`src/rtl/sprite_pkg.sv`:
```
// Shared definitions for the sprite mover: direction codes, FSM states, screen defaults.
// Helper functions turn a direction code into per-axis step signs.
package sprite_pkg;

    localparam int SCR_W_DEF = 320;
    localparam int SCR_H_DEF = 240;

    typedef enum logic [2:0] {
        DIR_XN   = 3'b000,
        DIR_YP   = 3'b001,
        DIR_YN   = 3'b010,
        DIR_XP   = 3'b011,
        DIR_XPYP = 3'b100,
        DIR_XNYP = 3'b101,
        DIR_XPYN = 3'b110,
        DIR_XNYN = 3'b111
    } dir_t;

    typedef enum logic [2:0] {
        ST_IDLE   = 3'd0,
        ST_CALC   = 3'd1,
        ST_QUERY  = 3'd2,
        ST_ERASE  = 3'd3,
        ST_UPDATE = 3'd4,
        ST_DRAW   = 3'd5
    } state_t;

    // Returns {decrement, increment} for the x axis.
    function automatic logic [1:0] step_x(input logic [2:0] d);
        case (d)
            DIR_XN, DIR_XNYP, DIR_XNYN: step_x = 2'b10;
            DIR_XP, DIR_XPYP, DIR_XPYN: step_x = 2'b01;
            default:                    step_x = 2'b00;
        endcase
    endfunction

    // Returns {decrement, increment} for the y axis.
    function automatic logic [1:0] step_y(input logic [2:0] d);
        case (d)
            DIR_YN, DIR_XPYN, DIR_XNYN: step_y = 2'b10;
            DIR_YP, DIR_XPYP, DIR_XNYP: step_y = 2'b01;
            default:                    step_y = 2'b00;
        endcase
    endfunction

endpackage

```
`src/rtl/tick_gen.sv`:
```
// Free-running divider: tick is high for one cycle every TICK_DIV cycles, first at count TICK_DIV-1.
// No backpressure; the pulse is combinational from the counter register.
module tick_gen #(
    parameter int TICK_DIV = 6250000
) (
    input  logic clock,
    input  logic resetn,
    output logic tick
);

    localparam int CNT_W = (TICK_DIV > 1) ? $clog2(TICK_DIV) : 1;
    localparam logic [CNT_W-1:0] LAST = CNT_W'(TICK_DIV - 1);

    logic [CNT_W-1:0] r_cnt;

    assign tick = (r_cnt == LAST);

    always_ff @(posedge clock) begin
        if (!resetn) begin
            r_cnt <= '0;
        end else if (tick) begin
            r_cnt <= '0;
        end else begin
            r_cnt <= r_cnt + CNT_W'(1);
        end
    end

endmodule

```
`src/rtl/sprite_mover_n.sv`:
```
// Moves a sprite one step per tick via query/erase/update/draw handshakes; accepted move >= 5 cycles.
// Each handshake state holds its request level until the peer answers; lift and hide act only in IDLE.
module sprite_mover_n
    import sprite_pkg::*;
#(
    parameter int X_W      = 9,
    parameter int Y_W      = 8,
    parameter int SCR_W    = SCR_W_DEF,
    parameter int SCR_H    = SCR_H_DEF,
    parameter int STEP     = 1,
    parameter int TICK_DIV = 6250000,
    parameter int X0       = 95,
    parameter int Y0       = 221
) (
    input  logic           clock,
    input  logic           resetn,
    input  logic           move,
    input  logic [2:0]     dir,
    output logic           chk_req,
    output logic [X_W-1:0] chk_x,
    output logic [Y_W-1:0] chk_y,
    input  logic           chk_ack,
    input  logic           chk_ok,
    input  logic           chk_tele,
    input  logic [X_W-1:0] tele_x,
    input  logic [Y_W-1:0] tele_y,
    output logic           draw_bg,
    input  logic           done_bg,
    output logic           draw_char,
    input  logic           done_char,
    input  logic           lift,
    input  logic [Y_W-1:0] lift_dy,
    input  logic           hide,
    output logic [X_W-1:0] x,
    output logic [Y_W-1:0] y,
    output logic           busy
);

    localparam logic [X_W:0] STEP_X  = (X_W+1)'(STEP);
    localparam logic [Y_W:0] STEP_Y  = (Y_W+1)'(STEP);
    localparam logic [X_W:0] LIMIT_X = (X_W+1)'(SCR_W);
    localparam logic [Y_W:0] LIMIT_Y = (Y_W+1)'(SCR_H);

    state_t         r_state, w_next;
    logic           w_tick;
    logic           w_accept;
    logic [X_W-1:0] r_x, r_tx;
    logic [Y_W-1:0] r_y, r_ty;
    logic [2:0]     r_dir;
    logic           r_lift_pend;
    logic [Y_W-1:0] r_lift_dy;
    logic [Y_W-1:0] w_lift_y;
    logic [1:0]     w_sx, w_sy;
    logic [X_W:0]   w_nx;
    logic [Y_W:0]   w_ny;
    logic           w_inb;

    tick_gen #(.TICK_DIV(TICK_DIV)) u_tick (
        .clock  (clock),
        .resetn (resetn),
        .tick   (w_tick)
    );

    assign w_accept = (r_state == ST_IDLE) && move && w_tick && !hide;

    // Candidate is one bit wider so stepping below zero wraps to a huge value and fails the upper bound.
    assign w_sx = step_x(r_dir);
    assign w_sy = step_y(r_dir);
    assign w_nx = w_sx[1] ? ({1'b0, r_x} - STEP_X) : w_sx[0] ? ({1'b0, r_x} + STEP_X) : {1'b0, r_x};
    assign w_ny = w_sy[1] ? ({1'b0, r_y} - STEP_Y) : w_sy[0] ? ({1'b0, r_y} + STEP_Y) : {1'b0, r_y};
    assign w_inb = (w_nx != '0) && (w_nx < LIMIT_X) && (w_ny != '0) && (w_ny < LIMIT_Y);

    assign w_lift_y = (r_y > r_lift_dy) ? (r_y - r_lift_dy) : '0;

    always_ff @(posedge clock) begin
        if (!resetn) begin
            r_state <= ST_IDLE;
        end else begin
            r_state <= w_next;
        end
    end

    always_comb begin
        w_next    = r_state;
        chk_req   = 1'b0;
        draw_bg   = 1'b0;
        draw_char = 1'b0;
        case (r_state)
            ST_IDLE:   if (w_accept) w_next = ST_CALC;
            ST_CALC:   w_next = w_inb ? ST_QUERY : ST_IDLE;
            ST_QUERY: begin
                chk_req = 1'b1;
                if (chk_ack) w_next = chk_ok ? ST_ERASE : ST_IDLE;
            end
            ST_ERASE: begin
                draw_bg = 1'b1;
                if (done_bg) w_next = ST_UPDATE;
            end
            ST_UPDATE: w_next = ST_DRAW;
            ST_DRAW: begin
                draw_char = 1'b1;
                if (done_char) w_next = ST_IDLE;
            end
            default:   w_next = ST_IDLE;
        endcase
    end

    always_ff @(posedge clock) begin
        if (!resetn) begin
            r_x         <= X_W'(X0);
            r_y         <= Y_W'(Y0);
            r_tx        <= X_W'(X0);
            r_ty        <= Y_W'(Y0);
            r_dir       <= '0;
            r_lift_pend <= 1'b0;
            r_lift_dy   <= '0;
        end else begin
            if (w_accept) r_dir <= dir;

            if (r_state == ST_CALC) begin
                r_tx <= w_nx[X_W-1:0];
                r_ty <= w_ny[Y_W-1:0];
            end else if (r_state == ST_QUERY && chk_ack && chk_ok && chk_tele) begin
                r_tx <= tele_x;
                r_ty <= tele_y;
            end

            if (r_state == ST_UPDATE) begin
                r_x <= r_tx;
                r_y <= r_ty;
            end else if (r_state == ST_IDLE && hide) begin
                r_x <= X_W'(SCR_W);
                r_y <= Y_W'(SCR_H);
            end else if (r_state == ST_IDLE && r_lift_pend && !w_accept) begin
                r_y <= w_lift_y;
            end

            // Hidden sprites keep the lift pending so it lands once the sprite reappears.
            if (r_lift_pend) begin
                if (r_state == ST_IDLE && !w_accept && !hide) r_lift_pend <= 1'b0;
            end else if (lift) begin
                r_lift_pend <= 1'b1;
                r_lift_dy   <= lift_dy;
            end
        end
    end

    assign chk_x = r_tx;
    assign chk_y = r_ty;
    assign x     = r_x;
    assign y     = r_y;
    assign busy  = (r_state != ST_IDLE);

endmodule
```
`config.mk`:
```
export PLATFORM = ihp-sg13g2
export DESIGN_NAME = sprite_mover_n
export DESIGN_NICKNAME = d
export VERILOG_FILES = /design/src/rtl/sprite_pkg.sv /design/src/rtl/tick_gen.sv /design/src/rtl/sprite_mover_n.sv
export SDC_FILE = /design/constraint.sdc
export NUM_CORES = 1
export LEC_CHECK = 0
export BUFFER_PORTS_ARGS = -buffer_cell sg13g2_buf_1
export CORE_AREA = 20 20 148 151
export DETAILED_ROUTE_END_ITERATION = 16
export DIE_AREA = 0 0 168 171
export HOLD_SLACK_MARGIN = 0.1
export PLACE_DENSITY_LB_ADDON = 0.12
export SYNTH_ARGS = -nofsm -noshare
export SYNTH_HDL_FRONTEND = slang
export SYNTH_SLANG_ARGS = --single-unit
```
`constraint.sdc`:
```
create_clock -name clock -period 1.65 [get_ports clock]
set_clock_uncertainty 0.05 [all_clocks]
set_input_delay 0 -clock clock [delete_from_list [all_inputs] [get_ports clock]]
set_output_delay 0 -clock clock [all_outputs]
set_load 0.02 [all_outputs]
```
==> results of run 1 <==
kinds of logic after synthesis:
logic type	Yosys count	synth area share
DFF	72	0.426
other	1	0.000877
buffers and inverters	63	0.0609
AOI/OAI and AO/OA	115	0.141
xor gates and xnor gates	50	0.0877
muxes	4	0.00877
and+or+nand+nor	254	0.274
sequential cells by signal (all words and copies together) (netlist names):
signal	cells
u_tick.r_cnt	23
chk_x	9
x	9
chk_y	8
r_lift_dy	8
y	8
r_dir	3
r_state	3
r_lift_pend	1
worst paths after layout:
path | to | slack, ps | cells past startpoint
worst min register to register | u_tick.r_cnt[0] | 270 | 1
worst min-delay path | chk_y[1] | 130 | 6
worst max register to register | u_tick.r_cnt[22] | 80 | 8
worst max-delay path | u_tick.r_cnt[22] | 80 | 8
area by class of cell:
type | count | area, sq um
Timing Repair Buffer | 176 | 1730
Tie cell | 72 | 523
Clock inverter | 8 | 43.5
Fill cell | 805 | 5360
Inverter | 12 | 65.3
Clock buffer | 17 | 392
Multi-Input combinational cell | 423 | 4290
Sequential cell | 72 | 3530
timing repair:
action,in CTS,in global routing
endpoints found under the hold margin,53,0
hold buffers,48,0
gates resized for setup,0,8
setup buffers,0,2
setup endpoints to repair,0,3
synth_stat cells, drive strengths merged:
| library cell | n | share of area |
|---|---|---|
| nor4 | 11 | 0.016 |
| tiehi | 1 | 0.00088 |
| nand2 | 50 | 0.044 |
| a221oi | 13 | 0.023 |
| nand3b | 8 | 0.012 |
| dfrbpq | 72 | 0.43 |
| or2 | 7 | 0.0077 |
| a21oi | 43 | 0.047 |
| nand2b | 39 | 0.043 |
| xnor2 | 25 | 0.044 |
| mux2 | 4 | 0.0088 |
| and2 | 12 | 0.013 |
| nand4 | 11 | 0.014 |
| and4 | 8 | 0.014 |
| a22oi | 22 | 0.029 |
| xor2 | 25 | 0.044 |
| o21ai | 32 | 0.035 |
| nor2 | 57 | 0.050 |
| buf | 51 | 0.053 |
| or4 | 2 | 0.0035 |
| and3 | 3 | 0.0046 |
| nor3 | 11 | 0.013 |
| a21o | 5 | 0.0077 |
| or3 | 2 | 0.0031 |
| nand3 | 14 | 0.015 |
| inv | 12 | 0.0079 |
| nor2b | 19 | 0.021 |
power by group through the flow:
| stage | combinational (W) | sequential, W | clock, W |
|---|---|---|---|
| 5_1_grt | 0.000415 | 0.00239 | 0.00133 |
| 3_3_place_gp | 0.000297 | 0.00241 | 0 |
| 6_report | 0.000375 | 0.00239 | 0.00125 |
| 2_1_floorplan | 0.000231 | 0.00240 | 0 |
| 4_1_cts | 0.000368 | 0.00239 | 0.00127 |
| 3_5_place_dp | 0.000299 | 0.00241 | 0 |
per-stage QoR:
step	setup WS [ps]	total power, W	hold slack, ps
floorplan	35.0	0.00263	55.8
global placement	113	0.00271	120
detailed placement	63.4	0.00271	121
CTS	34.5	0.00403	126
global route	-0.652	0.00414	158
finish	79.4	0.00401	131
critical path, stage by stage (launching register included):
cell	delay, ps
dfrbpq_1	220
and4_1	220
and3_1	190
and4_1	190
and2_1	170
nor2b_2	160
nand2_1	80
xor2_1	100
nor2_1	60
per-layer routing:
metal | routed length (um) | global-route usage | vias up
Metal1 | - | - | 2334
Metal3 | 8150 | 0.136 | 141
Metal2 | 9290 | 0.219 | 2013
Metal4 | 869 | 0.00356 | 0
Metal5 | 0 | 0 | -
==> impl_metrics.yaml, run 1 <==
timing:
  fin_setup_tns_ps: 0
  fanout_violations: 1
  rsz0062_at_grt: "yes"
  min_period_over_period: 0.952
  relSlewSlack: 0.845
  worst_slew_pin_slew_ps: 389
  max_freq_mhz: 637
  final_max_slew_viol_count: 0
  setup_violations: 0
  hold_viol_final: 0
  period_minus_slack_ps: 1570
final_layout:
  layout-area-overhead-vs-synth_pct: 27.6
  antenna_cells: 0
  final_cell_mix: "buf_1, tiehi, dfrbpq_1, nor2_1, nand2_1"
  mostFrequentLayoutCell: "buf_1"
  finalNetCount: 812
  layoutNonFillerInstCount: 780
  final_util: 0.663
  fin_area_sq_mm: 0.0106
  drive_gt1_frac: 0.0423
pwr:
  intPower_w: 0.00328
  p_clk_frac: 0.311
  switching_power_w: 0.000739
  p_sw_frac: 0.184
  combPwrFrac: 0.093
  leakage_nw: 394
  power_density_mw_per_mm2: 380
  p_seq_frac: 0.596
  ir_drop_uv: 8410
critical_path:
  worst_ep_required_time_ps: 1810
  startpoint_type: "flop"
  cp_max_fo: 6
  r2r-start: "u_tick.r_cnt[0]"
  cp-end-kind: "flop"
  cp-startpoint: "u_tick.r_cnt[0]"
  critPathKind: "flop to flop"
  arrival_ps: 1730
route:
  avgRoutedWirePerCell_um: 23.5
  drt_iter0_drc: 227
  drc: 0
  first_pass_iters: 4
  vias: 4488
  wirelength_um: 18300
  ant_nets: 0
  vias_per_cell: 5.75
status:
  violations: "max-fanout violations"
  status: "finished with violations"
synthesis:
  avgSynthCellArea_sq_um: 14.8
  ys_seq_area_frac: 0.426
  syn-cell-area_sq_mm: 0.00828
  yosysUniqueCellTypes: 33
  synth_warnings: 1
  synthCells: 559
  synth_seq_cells: 72
placement:
  hpwlAfterDp_um: 14000
  dpl.cell_count: 705
  place.gp.congestion: 0.532
  place_area_sq_mm: 0.00928
  port_buffers: 75
die:
  die_h_um: 171
  ioPinCount: 76
  coreArea_sq_mm: 0.0159
  tap_cells: 0
  die_area_sq_mm: 0.0287
  start_util: 0.520
  die_w_um: 168
  rows: 33
global_routing:
  grt_start_max_net_pins: 17
  grt_usage: 0.0869
  grt-ovfl-total: 0
  antenna_found_initial: 0
  grt_pass1_vias: 4485
  grt_pass1_wl_um: 28500
clock_tree:
  numCtsBuffers: 17
  htree_levels: 4
  cts.sinks: 72
  cts_max_path_buffers: 2
  clk_pin_slew_ps: 30
  clk_latency_ps: 340
  cts_root_buf: "buf_4"
  cts_tree: "built"
min_path:
  hold_path.startpoint: "chk_tele"
  hp-class: "input pin to flop"
run:
  maxCapViolCount: 0
(Power assumes the default switching activity.)
==> inputs of run 2 (changes only) <==
Settings changed: ABC_AREA set to 1, CORE_AREA 20 20 148 151 to 20 20 140 143, CTS_BUF_LIST set to sg13g2_buf_16, DIE_AREA 0 0 168 171 to 0 0 160 163.
Clock period 1.65 ns to 2 ns, I/O delays scaled along.
==> impl_metrics.yaml, run 2 <==
status:
  status: "finished with violations"
  violations: "max-fanout violations"
clock_tree:
  clk_latency_ps: 210
  cts_tree: "built"
  cts.sinks: 72
  clk_pin_slew_ps: 20
  htree_levels: 4
  cts_max_path_buffers: 2
  numCtsBuffers: 17
  cts_root_buf: "buf_16"
final_layout:
  mostFrequentLayoutCell: "nand2_1"
  finalNetCount: 837
  drive_gt1_frac: 0.0323
  layoutNonFillerInstCount: 805
  final_cell_mix: "nand2_1, buf_1, inv_1, dfrbpq_1, tiehi"
  fillers: 649
  largest_reg_flops: 23
  layout-area-overhead-vs-synth_pct: 32.9
  regMostFlops: "u_tick.r_cnt"
  antenna_cells: 0
pwr:
  ir_drop_uv: 17200
  leakage_nw: 295
  power_density_mw_per_mm2: 513
  p_total_w: 0.00530
placement:
  hpwlAfterDp_um: 12300
  dp_slack_ps: 70.3
  dpl.cell_count: 735
  place.gp.congestion: 0.539
  port_buffers: 75
route:
  first_pass_iters: 4
  vias: 4284
  ant_nets: 0
  wirelength_um: 16000
  drt_iter0_drc: 229
  wl_metal2_um: 8350
  vias_per_cell: 5.32
  wl_metal3_um: 7220
  wl_metal4_um: 442
  drc: 0
  avgRoutedWirePerCell_um: 19.9
global_routing:
  grt_pass1_wl_um: 25700
  grt_usage: 0.0852
  grt_pass1_vias: 4303
  grt_start_max_net_pins: 17
  grt-ovfl-total: 0
  antenna_found_initial: 0
critical_path:
  critPathKind: "flop to flop"
  cp_max_fo: 4
  r2r_cells: 11
  arrival_ps: 1920
  startpoint_type: "flop"
  worst_ep_required_time_ps: 2030
  cp-end-kind: "flop"
synthesis:
  synthCells: 587
  synth_top_cell_by_area: "dfrbpq_1"
  yosysMostFrequentCell: "nand2_1"
  synth_common_cells: "nand2_1, inv_1, dfrbpq_1"
  synth_warnings: 1
  yosysUniqueCellTypes: 24
  syn-cell-area_sq_mm: 0.00777
  avgSynthCellArea_sq_um: 13.2
  synth_seq_cells: 72
  ys_seq_area_frac: 0.454
  yosys-top-cells-area: "dfrbpq_1, nand2_1, inv_1, nor2_1, a21oi_1"
  ys.flop_type: "dfrbpq_1"
  yosysTopAreaCellShare: 0.454
die:
  start_util: 0.555
  tap_cells: 0
  rows: 31
  ioPinCount: 76
  die_w_um: 160
  coreArea_sq_mm: 0.0140
  die_area_sq_mm: 0.0261
  die_h_um: 163
timing:
  fanout_violations: 1
  max_freq_mhz: 529
  fin_setup_tns_ps: 0
  fin_ws_ps: 108
  hold_viol_final: 0
  finalHoldWorstSlack_ps: 163
  relSlewSlack: 0.883
  min_period_over_period: 0.946
  setup_violations: 0
  period_minus_slack_ps: 1890
  final_max_slew_viol_count: 0
  worst_slew_pin_slew_ps: 293
min_path:
  hp-class: "input pin to flop"
  hold_depth: 5
run:
  maxCapViolCount: 0
## run 2: cell types whose count changed after synthesis, moves of 8 or more
cell	previous run	this run
inv_1	12	85
nand2_1	50	112
nand3_1	14	40
nand2b_1	39	14
xor2_1	25	3
nor3_1	10	31
buf_1	40	23
nor2b_1	19	9
a221oi_1	13	4
and2_1	11	3
and4_1	8	0
nor4_1	10	2
## run 2: cell type report
cell class / count / area, sq um / share of cell area
clock buffers: 17 / 771 / 0.0746
multi-input cells: 405 / 3600 / 0.348
flip-flops and latches: 72 / 3530 / 0.341
clock inverters: 8 / 43.5 / 0.00421
inverters: 86 / 481 / 0.0465
repair buffers: 145 / 1390 / 0.134
tie cells: 72 / 523 / 0.0506
## run 2: cells by family after synthesis
kind of cell / synth area share
and+or+nand+nor: 0.309
xor gates and xnor gates: 0.0392
DFF: 0.454
buffers and inverters: 0.0833
AOI/OAI and AO/OA: 0.114
other: 0.000934
## run 2: final timing paths
check                       start  slack (ps)                to
hold reg to reg   u_tick.r_cnt[0]         240   u_tick.r_cnt[0]
setup / recovery  u_tick.r_cnt[2]         110  u_tick.r_cnt[20]
hold / removal               move         160          r_dir[0]
setup reg to reg  u_tick.r_cnt[2]         110  u_tick.r_cnt[20]
## run 2: per-stage QoR
step | util | area (sq um)
global route | 0.738 | 10300
detailed placement | 0.632 | 8850
finish | 0.738 | 10300
global placement | 0.632 | 8850
CTS | 0.733 | 10300
floorplan | - | 8290
## run 2: routing by layer
layer / global-route usage / share of wire
Metal3: 0.136 / 0.45
Metal4: 0 / 0.028
Metal5: 0 / 0
Metal2: 0.214 / 0.52
## run 2: power breakdown
part           internal, W  switching (W)
Combinational     0.000444       0.000755
Sequential         0.00221       0.000159
Clock              0.00124       0.000493
## run 2: timing repair
item | CTS | global route
gates resized for setup | 0 | 1
setup buffers | 0 | 8
hold buffers | 37 | 0
hold endpoints to repair | 33 | 0
endpoints found under the setup margin | 0 | 5
## run 2: worst max-delay path: stages (launching register included)
cell	delay, ps
dfrbpq_1	230
inv_8	40
nor3_2	130
nand4_1	190
nor3_2	130
nand4_1	180
nor3_2	170
nand3_1	170
nor3_2	190
buf_1	130
o21ai_1	70
nor2_1	70
